[config.mk]
export PLATFORM = ihp-sg13g2
export DESIGN_NAME = sys_cmd_ctrl
export DESIGN_NICKNAME = d
export VERILOG_FILES = /design/src/rtl/sys_cmd_ctrl.sv
export SDC_FILE = /design/constraint.sdc
export NUM_CORES = 1
export LEC_CHECK = 0
export BUFFER_PORTS_ARGS = -buffer_cell sg13g2_buf_2
export CORE_UTILIZATION = 45
export CTS_BUF_LIST = sg13g2_buf_16
export CTS_CLUSTER_DIAMETER = 200
export DETAILED_ROUTE_END_ITERATION = 10
export GPL_ROUTABILITY_DRIVEN = 0
export GPL_TIMING_DRIVEN = 0
export PLACE_DENSITY_LB_ADDON = 0.2
export SLEW_MARGIN = 20
export SYNTH_ARGS = -nofsm -noshare
export SYNTH_HDL_FRONTEND = slang
export SYNTH_SLANG_ARGS = --single-unit
[constraint.sdc]
create_clock -name CLK -period 1.1 [get_ports CLK]
set_input_delay 0.22 -clock CLK [delete_from_list [all_inputs] [get_ports CLK]]
set_output_delay 0.22 -clock CLK [all_outputs]
set_load 0.02 [all_outputs]
[src/rtl/sys_cmd_ctrl.sv]
// Command decoder/sequencer: turns UART RX byte frames into register-file strobes and returns read data on a TX handshake.
// Optional inter-byte timeout is compiled in with `define CMD_TIMEOUT_EN.
module sys_cmd_ctrl #(
    parameter int                    DATA_WIDTH = 8,
    parameter int                    ADDR_WIDTH = 4,
    parameter logic [DATA_WIDTH-1:0] CMD_WR     = 8'hAA,
    parameter logic [DATA_WIDTH-1:0] CMD_RD     = 8'hBB
`ifdef CMD_TIMEOUT_EN
    ,
    parameter int                    TIMEOUT_CYCLES = 255
`endif
) (
    input  logic                  CLK,
    input  logic                  RST,
    input  logic [DATA_WIDTH-1:0] RX_DATA,
    input  logic                  RX_VLD,
    input  logic [DATA_WIDTH-1:0] RdData,
    input  logic                  RdData_Valid,
    input  logic                  TX_RDY,
    output logic                  WrEn,
    output logic                  RdEn,
    output logic [ADDR_WIDTH-1:0] Address,
    output logic [DATA_WIDTH-1:0] WrData,
    output logic [DATA_WIDTH-1:0] TX_DATA,
    output logic                  TX_VLD,
    output logic                  CMD_ERR
);

    typedef enum logic [2:0] {
        IDLE,
        WR_ADDR,
        WR_DATA,
        RD_ADDR,
        RD_WAIT,
        TX_SEND
    } state_t;

    state_t                r_state;
    state_t                w_stateNext;
    logic                  r_wrEn, w_wrEn;
    logic                  r_rdEn, w_rdEn;
    logic                  r_cmdErr, w_cmdErr;
    logic                  r_txVld, w_txVld;
    logic [ADDR_WIDTH-1:0] r_address, w_address;
    logic [DATA_WIDTH-1:0] r_wrData, w_wrData;
    logic [DATA_WIDTH-1:0] r_txData, w_txData;
    logic                  w_addrOk;

    assign w_addrOk = (RX_DATA[DATA_WIDTH-1:ADDR_WIDTH] == '0);

`ifdef CMD_TIMEOUT_EN
    localparam logic [15:0] TMO_LIMIT = 16'(TIMEOUT_CYCLES);
    logic [15:0] r_tmo, w_tmoNext;
    logic        w_timed;

    assign w_timed = (r_state == WR_ADDR) || (r_state == WR_DATA) ||
                     (r_state == RD_ADDR) || (r_state == RD_WAIT);
`endif

    always_ff @(posedge CLK or posedge RST) begin
        if (RST) begin
            r_state   <= IDLE;
            r_wrEn    <= 1'b0;
            r_rdEn    <= 1'b0;
            r_cmdErr  <= 1'b0;
            r_txVld   <= 1'b0;
            r_address <= '0;
            r_wrData  <= '0;
            r_txData  <= '0;
        end else begin
            r_state   <= w_stateNext;
            r_wrEn    <= w_wrEn;
            r_rdEn    <= w_rdEn;
            r_cmdErr  <= w_cmdErr;
            r_txVld   <= w_txVld;
            r_address <= w_address;
            r_wrData  <= w_wrData;
            r_txData  <= w_txData;
        end
    end

`ifdef CMD_TIMEOUT_EN
    always_ff @(posedge CLK or posedge RST) begin
        if (RST) begin
            r_tmo <= '0;
        end else begin
            r_tmo <= w_tmoNext;
        end
    end
`endif

    // All strobes are computed one cycle ahead and registered, so they appear the cycle after the byte.
    always_comb begin
        w_stateNext = r_state;
        w_wrEn      = 1'b0;
        w_rdEn      = 1'b0;
        w_cmdErr    = 1'b0;
        w_txVld     = r_txVld;
        w_address   = r_address;
        w_wrData    = r_wrData;
        w_txData    = r_txData;
`ifdef CMD_TIMEOUT_EN
        w_tmoNext   = '0;
`endif
        case (r_state)
            IDLE: begin
                if (RX_VLD) begin
                    if (RX_DATA == CMD_WR) begin
                        w_stateNext = WR_ADDR;
                    end else if (RX_DATA == CMD_RD) begin
                        w_stateNext = RD_ADDR;
                    end else begin
                        w_cmdErr = 1'b1;
                    end
                end
            end
            WR_ADDR, RD_ADDR: begin
                if (RX_VLD) begin
                    if (!w_addrOk) begin
                        w_cmdErr    = 1'b1;
                        w_stateNext = IDLE;
                    end else begin
                        w_address = RX_DATA[ADDR_WIDTH-1:0];
                        if (r_state == WR_ADDR) begin
                            w_stateNext = WR_DATA;
                        end else begin
                            w_rdEn      = 1'b1;
                            w_stateNext = RD_WAIT;
                        end
                    end
                end
            end
            WR_DATA: begin
                if (RX_VLD) begin
                    w_wrData    = RX_DATA;
                    w_wrEn      = 1'b1;
                    w_stateNext = IDLE;
                end
            end
            RD_WAIT: begin
                w_cmdErr = RX_VLD;
                if (RdData_Valid) begin
                    w_txData    = RdData;
                    w_txVld     = 1'b1;
                    w_stateNext = TX_SEND;
                end
            end
            TX_SEND: begin
                w_cmdErr = RX_VLD;
                if (TX_RDY) begin
                    w_txVld     = 1'b0;
                    w_stateNext = IDLE;
                end
            end
            default: begin
                w_stateNext = IDLE;
            end
        endcase
`ifdef CMD_TIMEOUT_EN
        // Counter restarts on any byte or state change; hitting the limit abandons the frame.
        if (w_timed && !RX_VLD && (w_stateNext == r_state)) begin
            if (r_tmo == TMO_LIMIT) begin
                w_cmdErr    = 1'b1;
                w_stateNext = IDLE;
            end else begin
                w_tmoNext = r_tmo + 16'd1;
            end
        end
`endif
    end

    assign WrEn    = r_wrEn;
    assign RdEn    = r_rdEn;
    assign CMD_ERR = r_cmdErr;
    assign TX_VLD  = r_txVld;
    assign Address = r_address;
    assign WrData  = r_wrData;
    assign TX_DATA = r_txData;

endmodule

# Word-level counts from Yosys, hierarchy flattened
# Cells that the tools add are included.
[word_totals]
output_inout_bits = 24
regBits = 27
[classes]
n_eq_ne = 13
n_mux = 25
reduce_logical = 10
[ops]
columns = ["op", "n"]
rows = [
  ["$mux W3", 9],
  ["$eq A8 B8 Y1 const B", 2],
  ["$pmux W3 S5", 1],
  ["$mux W1", 13],
  ["$ne A2 B2 Y1 const B", 5],
  ["$eq A3 B2 Y1 const B", 2],
  ["$eq A3 B3 Y1 const B", 2],
  ["$reduce_and A3 Y1", 2],
  ["$reduce_and A6 Y1", 1],
  ["$logic_not A4 Y1", 1],
  ["$reduce_and A2 Y1", 2],
  ["$reduce_or A2 Y1", 2],
  ["$eq A3 B1 Y1 const B", 1],
  ["$logic_not A3 Y1", 1],
  ["$ne A3 B3 Y1 const B", 1],
  ["$pmux W1 S3", 1],
  ["$pmux W1 S2", 1],
  ["$reduce_bool A2 Y1", 1],
]

# Depth between registers and ports, before layout
# Gate-level depths: netlist (run 1).
[depth]
ltp_word = 5
mapped_depth = 5
mapped_depth_nobuf = 4

# Worst setup path before layout (run 1)
# OpenSTA, ideal clock, no wires.
[synth_path]
path_type = "input-to-reg"
from = "input port RX_DATA[3]"
to = "register r_state[1]"
cell_stages = 4
t_required_ns = 0.978
path_slack_ns = 0.124
arrival_time_ns = 0.854
path_buffers = 0
cell_sequence = "nor2b_2 > nand4_1 > a221oi_1 > mux2_1"
[synth_between]
elab_chain_cells = 4
[synth_rtl]
columns = ["element", "line_no", "text"]
rows = [
  ["from (decl)", "15", "input logic [DATA_WIDTH-1:0] RX_DATA,"],
  ["$eq A8 B8 Y1", "108", "if (RX_DATA == CMD_WR) begin"],
  ["$mux W3", "108", ""],
  ["$mux W3", "107", "if (RX_VLD) begin"],
  ["$pmux W3 S5", "105", "case (r_state)"],
  ["to (signal assigned)", "71", "r_state <= w_stateNext;"],
  ["to (decl)", "38", "state_t r_state;"],
]
# Parallel ways exist; a longest one is shown, timed or not. The select of a mux whose other input is x is not followed.
# A chain may end at the register's enable or synchronous reset.

# Worst setup path after layout (run 1)
[layout_path]
from = "input port RX_DATA[4]"
to = "register r_state[0]"
[layout_between]
elab_chain_cells = 4
[layout_rtl]
columns = ["element", "line_no"]
rows = [
  ["$eq A8 B8 Y1 or $logic_not A4 Y1 (tied branches)", "108, 49"],
  ["$mux W3 (on tied branches)", "108, 119"],
  ["$mux W3 (on tied branches)", "107, 118"],
  ["$pmux W3 S5", "105"],
]
# Parallel ways exist; a longest one is shown, timed or not. The select of a mux whose other input is x is not followed.

==> flow_summary.ini, run 1 <==
[outcome]
status = complete, no violations

[timing]
fin_ws_ns = 0.0590
period_needed_ns = 1.04
whs_ns = 0.278
layout_worst_path_cycle_share = 0.946
hold_viol = 0
drv_fanout = 0
slew_viol_final = 0
tightest_slew_ns = 0.238
rsz0062_at_grt = no
setup_violations = 0
maxSlewHeadroom = 0.905
fmax_mhz = 961
finClkSkew_ns = 0.00148

[layout]
stdcell_count = 150
fin_area_mm2 = 0.00285
fillers = 207
multi_input_area_um2 = 766
seq_area_mm2 = 0.00132
syn2layout_area_growth_pct = 32.3
diodes = 0
num-nets-final = 172
drive_above_1_share = 0.393

[synthesis]
synth_most_common_cell = dfrbpq_1
netlist.area_leader.share = 0.614
synth_ff_type = dfrbpq_1
synthTopCellsByCount = 27 x dfrbpq_1, 21 x mux2_1, 6 x inv_1
ys_seq_area_frac = 0.614
synth_area_mm2 = 0.00215
ys_top_cells_by_area = dfrbpq_1 61%, mux2_1 18%, o21ai_1 1.7%
synthesis.nets = 114
synth_top_area_cell = dfrbpq_1
ys_types = 26
syn_avg_cell_area_um2 = 23.2
synth_warnings = 1
synthCells = 93
ys_seq_elements = 27

[grt]
grt_util_metal4 = 0
gr-usage-metal2 = 0.138
grt_pass1_wl_um = 6080
top_usage_layer = Metal2
grt_pass1_vias = 919
antenna_found_initial = 0
grt_max_degree = 9
metal3_usage = 0.0821
grt.total_usage = 0.0531
grt_overflow = 0

[die]
num_rows = 17
ioPinCount = 45
die_w_um = 104
core_mm2 = 0.00441
initial_core_util = 0.488
tapCellCount = 0
die_area_mm2 = 0.0109
die_y_um = 104

[pwr]
p_leak_nw = 122
ir_drop_v = 0.00677
p_int_mw = 3.04
p_sw_frac = 0.221
clock_power_share = 0.239
power_density_mw_per_mm2 = 1370
switchingPower_uw = 860
combPwrFrac = 0.254
seqPwrFrac = 0.507

[worst_hold_path]
hold_end = TX_DATA[5]$_DFFE_PP0P_
holdPathStages = 2
min_from = RdData[5]
worstHoldPathType = in2reg

[setup_path]
r2r-end = WrData[5]$_DFFE_PP0P_
cp_max_fo = 4
cp-end-kind = flip-flop
crit_type = in2reg
r2r-start = r_state[1]$_DFFE_PP0P_
reg2reg_depth = 6
required_ns = 1.12
cp.arrival_ns = 1.06
r2r_setup_slack_ns = 0.09
crit_path_start_kind = primary input

[clock_network]
cts-buffers-inserted = 5
cts_buffer_depth = 2
cts_tree = built
cts-root-buf = buf_16
insertion_delay_ns = 0.13
clock-sinks = 27
holdBufCountCts = 0
cts_setup_buffers = 0
path_clk_slew_ns = 0.02
cts.repair.resized = 2
cts_max_level = 2

[detailed_routing]
drt_iter0_drc = 21
vias = 836
drc = 0
vias_per_cell = 5.57
ant_nets = 0
drt_wl_total_um = 3920
wire_per_inst_um = 26.1
firstDrtPassIters = 4

[place]
place_ws_ns = -0.0700
numPlacedInstances = 144
io_buffers = 44
hpwl_um = 3170
placed_area_mm2 = 0.00260

[run]
maxCapViolations = 0
registers in the layout, summed over array words and instances, names as in the netlist:
name and cells:
TX_VLD 1, TX_DATA 8, WrData 8, CMD_ERR 1, r_state 3, RdEn 1
Address 4, WrEn 1
power by group through the flow:
stage               Combinational [mW]  Sequential [mW]  Clock (mW)
floorplan                        0.390             2.18           0
finish                           0.991             1.97       0.931
detailed placement               0.988             1.98           0
CTS                               1.00             1.98       0.946
global route                      1.07             2.00       0.985
global placement                 0.943             1.99           0
cell families after synthesis:
group | after synthesis | synth area share
AND/OR/NAND/NOR | 27 | 0.129
flip-flops | 27 | 0.614
AO/OA/AOI/OAI | 7 | 0.0320
buffers and inverters | 9 | 0.0320
multiplexers | 22 | 0.186
XOR/XNOR | 1 | 0.00674
worst max path at each step:
stage | start | endpoint | slack [ns]
floorplan | RX_DATA[3] | r_state[1]$_DFFE_PP0P_ | 0.12
CTS | r_state[0]$_DFFE_PP0P_ | WrData[4]$_DFFE_PP0P_ | 0.01
finish | RX_DATA[4] | r_state[0]$_DFFE_PP0P_ | 0.06
global placement | RX_DATA[3] | r_state[0]$_DFFE_PP0P_ | -0.04
detailed placement | RX_DATA[4] | r_state[0]$_DFFE_PP0P_ | -0.07
global route | r_state[1]$_DFFE_PP0P_ | WrData[4]$_DFFE_PP0P_ | 0.01
cells in the final DEF, fill, tap and decap left out, types with 4 or more instances in the layout:
cell type / n
buf_1: 6
o21ai_1: 4
dfrbpq_1: 27
mux2_1: 21
buf_2: 45
inv_1: 7
buf_16: 5
metal layers:
metal	routed length, um	part of all wire
Metal2	2150	0.55
Metal3	1770	0.45
Metal4	5	0.0013
Metal5	0	0
worst max-delay path: stages:
cell      delay (ns)
buf_2           0.08
xnor2_1         0.10
nand4_1         0.18
a221oi_1        0.27
mux2_1          0.21
layout make-up:
| cell class | count | share of cell area |
|---|---|---|
| plain buffers | 3 | 0.0127 |
| clock buffers | 5 | 0.0796 |
| clock inverters | 1 | 0.00191 |
| inverters | 6 | 0.0115 |
| multi-input cells | 57 | 0.269 |
| flip-flops and latches | 27 | 0.464 |
| repair buffers | 51 | 0.161 |
stage by stage:
stage | setup TNS (ns) | utilization | power (mW)
2_1_floorplan | 0 | - | 2.57
3_3_place_gp | -0.759 | 0.579 | 2.93
3_5_place_dp | -0.482 | 0.590 | 2.97
4_1_cts | 0 | 0.644 | 3.93
5_1_grt | 0 | 0.646 | 4.06
6_report | 0 | 0.646 | 3.90
Power figures use the tool's default switching activity.
==> run 2: changes to the inputs <==
ABC_AREA = 1   (was default)
==> run 2 against run 1 <==
  * First-iteration DRC count rose to 2.6 times the previous value
  * Register-to-register slack barely moved
  * Combinational power fell by 13%
  * Non-clock buffer count rose by 1
  * Via count rose by 13%
  * Clock power barely moved
  * Wire length rose by 1.0%
  * Maximum frequency rose by 2.7%
==> flow_summary.ini, run 2 <==
[layout]
fin_util = 0.610
num-nets-final = 195
layout_commonest_cell = buf_2
drive_above_1_share = 0.364
syn2layout_area_growth_pct = 31.2
stdcell_count = 173
diodes = 0
seq_area_mm2 = 0.00132
multi_input_area_um2 = 753
layout_common_cells = 47 x buf_2, 26 x dfrbpq_1, 22 x nand2_1
fillers = 259

[pwr]
power_density_mw_per_mm2 = 1290
seqPwrFrac = 0.520
combPwrFrac = 0.230
power.total_mw = 3.74
ir_drop_v = 0.00545
p_sw_frac = 0.234
p_int_mw = 2.86
p_leak_nw = 134
switchingPower_uw = 873
clock_power_share = 0.249

[detailed_routing]
drt_wl_total_um = 3960
wire_per_inst_um = 22.9
vias_per_cell = 5.44
metal2Wirelength_um = 2260
firstDrtPassIters = 4
wl_metal3_um = 1670
wl_metal4_um = 28
drt_iter0_drc = 55
drc = 0
highest_layer = Metal4
ant_nets = 0
vias = 941

[clock_network]
cts-buffers-inserted = 5
insertion_delay_ns = 0.13
cts_max_level = 2
cts_buffer_depth = 2
clock-sinks = 27
cts_tree = built
cts-root-buf = buf_16
path_clk_slew_ns = 0.02

[timing]
layout_worst_path_cycle_share = 0.921
tightest_slew_ns = 0.240
setup_violations = 0
hold_viol = 0
maxSlewHeadroom = 0.904
fin_setup_tns_ns = 0
fmax_mhz = 987
period_needed_ns = 1.01
finClkSkew_ns = 0.000927
slew_viol_final = 0
drv_fanout = 0
rsz0062_at_grt = no
fin_ws_ns = 0.0867

[grt]
grt_overflow = 0
antenna_found_initial = 0
grt.total_usage = 0.0543
grt_max_degree = 9
grt_pass1_wl_um = 6410
grt_pass1_vias = 1041

[die]
core_mm2 = 0.00474
num_rows = 18
die_w_um = 105
initial_core_util = 0.465
tapCellCount = 0
die_area_mm2 = 0.0110
die_y_um = 105
ioPinCount = 45

[setup_path]
cp-end-kind = async pin
r2r-end = TX_DATA[1]$_DFFE_PP0P_
crit_path_start_kind = primary input
r2r-start = r_state[0]$_DFFE_PP0P_
reg2reg_depth = 5
r2r_setup_slack_ns = 0.09
crit_type = in2async
cp_max_fo = 8
required_ns = 1.05
cp.arrival_ns = 0.96

[synthesis]
ys_top_cells_by_area = dfrbpq_1 60%, mux2_1 9.9%, nand2_1 7.3%
syn_avg_cell_area_um2 = 19.0
synth_most_common_cell = dfrbpq_1
synth_ff_type = dfrbpq_1
ys_types = 22
ys_seq_elements = 27
synth_top_area_cell = dfrbpq_1
synth_area_mm2 = 0.00220
ys_seq_area_frac = 0.601
netlist.area_leader.share = 0.601
synthesis.nets = 137
synth_warnings = 1
synthTopCellsByCount = 27 x dfrbpq_1, 22 x nand2_1, 12 x mux2_1
synthCells = 116

[place]
io_buffers = 44
place_ws_ns = -0.0576
numPlacedInstances = 167
hpwl_um = 3240

[worst_hold_path]
hold_end = CMD_ERR$_DFF_PP0_
holdPathStages = 3
worstHoldPathType = in2reg
min_from = RX_VLD

[outcome]
status = complete, no violations

[run]
maxCapViolations = 0
## run 2: cell types whose count changed in the layout (fill, tap and decap cells not counted), moves of 3 or more
cell,before,now
nand3_1,0,8
nor2_1,3,6
inv_1,7,11
o21ai_1,4,11
nand2_1,2,22
mux2_1,21,12
## run 2: logic make-up (layout without fill, tap and decap cells)
logic type	count (synthesis)	after routing	synth area share
flops	27	27	0.601
compound gates	13	13	0.0552
mux	12	12	0.0989
simple gates	48	48	0.188
buf+inv	16	73	0.0569
## run 2: final cells by class
| type | count | area share |
|---|---|---|
| Sequential cell | 27 | 0.459 |
| Multi-Input combinational cell | 73 | 0.261 |
| Timing Repair Buffer | 51 | 0.157 |
| Clock buffer | 5 | 0.0786 |
| Inverter | 12 | 0.0239 |
| Buffer | 4 | 0.0195 |
| Clock inverter | 1 | 0.00189 |
## run 2: layer usage
layer / global-route usage / vias to the layer above
Metal4: 0 / 0
Metal5: 0 / -
Metal2: 0.141 / 417
Metal3: 0.0832 / 4
Metal1: - / 520
## run 2: repair_timing
action,CTS,global route
setup buffers,0,0
hold buffers,0,0
resized for setup,0,2
setup endpoints to repair,0,1
## run 2: power groups by stage
stage	Combinational [mW]	Sequential (mW)	Clock, mW
floorplan	0.348	2.11	0
global placement	0.853	1.94	0
detailed placement	0.864	1.96	0
CTS	0.873	1.95	0.947
global route	0.957	1.97	0.982
finish	0.861	1.94	0.932
## run 2: worst max path at each step
stage	startpoint	endpoint	slack (ns)	depth (start not counted)
after floorplan	RST	Address[0]$_DFFE_PP0P_	0.21	1
after global placement	RST	WrData[7]$_DFFE_PP0P_	-0.02	2
after detailed placement	RST	WrData[3]$_DFFE_PP0P_	-0.06	5
after CTS	r_state[2]$_DFFE_PP0P_	WrData[4]$_DFFE_PP0P_	0.05	6
after global routing	r_state[1]$_DFFE_PP0P_	TX_DATA[1]$_DFFE_PP0P_	0.009	5
final	RST	Address[2]$_DFFE_PP0P_	0.09	5
## run 2: worst max-delay path, stage by stage
cell and delay (ns):
buf_2 0.06, inv_1 0.03, buf_1 0.14, buf_1 0.25, buf_1 0.27
## run 2: per-stage QoR
stage | area (um2) | hold WS (ns)
2_1_floorplan | 2200 | 0.307
3_3_place_gp | 2600 | 0.275
3_5_place_dp | 2650 | 0.279
4_1_cts | 2880 | 0.264
5_1_grt | 2890 | 0.274
6_report | 2890 | 0.269
==> run 3: changes to the inputs <==
ABC_AREA = default   (was 1)
SETUP_SLACK_MARGIN = 0.3   (was default)
==> run 3 against run 2 <==
  * Sequential power is 3% higher
  * Final cell count rose by 4.6%
  * Register-to-register slack barely moved
  * Non-clock buffer count rose by 28
  * Global-route usage increased by 0.53 points
  * Core utilization increased by 15 points
  * Power increased by 15%
  * First-iteration DRC count is 16% higher
  * Largest cell class unchanged
  * Largest power group unchanged
  * Highest routed layer unchanged
==> flow_summary.ini, run 3 (synthesized netlist as in run 1, its figures left out) <==
[outcome]
status = complete, no violations

[die]
ioPinCount = 45
num_rows = 17
tapCellCount = 0
die_w_um = 104
core_mm2 = 0.00441
die_y_um = 104
die_area_mm2 = 0.0109
initial_core_util = 0.488

[layout]
stdcell_count = 181
diodes = 0
drive_above_1_share = 0.409
layout_common_cells = 42 x buf_2, 27 x buf_1, 26 x dfrbpq_1
fin_area_mm2 = 0.00335
syn2layout_area_growth_pct = 55.5
layout_commonest_cell = buf_2
num-nets-final = 201

[timing]
layout_worst_path_cycle_share = 0.935
whs_ns = 0.276
setup_violations = 0
drv_fanout = 0
fmax_mhz = 972
rsz0062_at_grt = yes
fin_ws_ns = 0.0717
slew_viol_final = 0
period_needed_ns = 1.03
fin_setup_tns_ns = 0
maxSlewHeadroom = 0.904
finClkSkew_ns = 0.00181
tightest_slew_ns = 0.240
hold_viol = 0

[pwr]
p_leak_nw = 101
ir_drop_v = 0.00774
power_density_mw_per_mm2 = 1280

[clock_network]
cts-buffers-inserted = 5
cts_tree = built
cts_buffer_depth = 2
path_clk_slew_ns = 0.02
insertion_delay_ns = 0.14
clock-sinks = 27
cts-root-buf = buf_16
holdBufCountCts = 0
cts_max_level = 2

[detailed_routing]
ant_nets = 0
wire_per_inst_um = 26.1
drt_iter0_drc = 64
wl_metal3_um = 2070
vias = 1042
drt_wl_total_um = 4720
metal2Wirelength_um = 2530
wl_metal4_um = 126
drc = 0
firstDrtPassIters = 4
vias_per_cell = 5.76

[place]
hpwl_um = 3160
io_buffers = 44
numPlacedInstances = 144
placed_area_mm2 = 0.00262
place_ws_ns = -0.0989

[setup_path]
crit_path_start_kind = primary input
cp.arrival_ns = 1.04
cp-end-kind = flip-flop
critPathMostFrequentCell = buf_1
critPathTopFamily = buffers and inverters
slowest_delay_ns = 0.16
slowest_stage = nand4_1
critPathBufInv = 5
cp_max_fo = 2
worstPathCellList = buf_16 -> nor2b_2 -> nand4_1 -> buf_1 -> buf_1 -> buf_1 -> buf_1 -> a21oi_1 -> o21ai_1
crit_type = in2reg
required_ns = 1.11

[grt]
antenna_found_initial = 0
grt_overflow = 0
grt_pass1_wl_um = 6940
grt.total_usage = 0.0595
grt_max_degree = 9
grt_pass1_vias = 1044

[run]
maxCapViolations = 0

[worst_hold_path]
worstHoldPathType = in2reg
[run 3: stage by stage]
stage,power (mW),utilization
floorplan,2.58,-
global placement,2.94,0.583
detailed placement,3.00,0.594
CTS,4.13,0.728
global route,4.47,0.759
finish,4.29,0.759
[run 3: routing by layer]
metal	up-vias	part of all wire	GRT usage
Metal1	525	-	-
Metal2	490	0.54	0.156
Metal3	27	0.44	0.0902
Metal4	0	0.027	0
Metal5	-	0	0
[run 3: final timing paths]
| kind | from | to | slack (ns) | cells past startpoint |
|---|---|---|---|---|
| min in group asynchronous | RST | r_state[1]$_DFFE_PP0P_ | 0.41 | 3 |
| worst max register to register | r_state[0]$_DFFE_PP0P_ | r_state[0]$_DFFE_PP0P_ | 0.08 | 7 |
| worst min register to register | TX_DATA[0]$_DFFE_PP0P_ | TX_DATA[0]$_DFFE_PP0P_ | 0.31 | 1 |
| worst max-delay path | RX_DATA[3] | CMD_ERR$_DFF_PP0_ | 0.07 | 9 |
| worst min-delay path | RX_DATA[1] | Address[1]$_DFFE_PP0P_ | 0.28 | 2 |
| max in group asynchronous | RST | RdEn$_DFF_PP0_ | 0.35 | 5 |
[run 3: report_power, final]
group	total [mW]	switching [mW]	internal, mW
clock network	0.953	0.283	0.670
logic	1.35	0.583	0.763
registers	1.99	0.124	1.87
total	4.29	0.989	3.30
[run 3: layout make-up]
type                    count  area, um2
flip-flops and latches     27       1320
fillers                   177       1060
repair buffers             80        907
multi-input cells          57        777
clock buffers               5        227
plain buffers               3       56.2
inverters                   6       41.7
clock inverters             3       16.3
[run 3: timing repair]
| item | in CTS | in global routing |
|---|---|---|
| gates resized for setup | 21 | 13 |
| pin swaps | 7 | 8 |
| endpoints found under the setup margin | 33 | 27 |
| setup buffers | 20 | 9 |
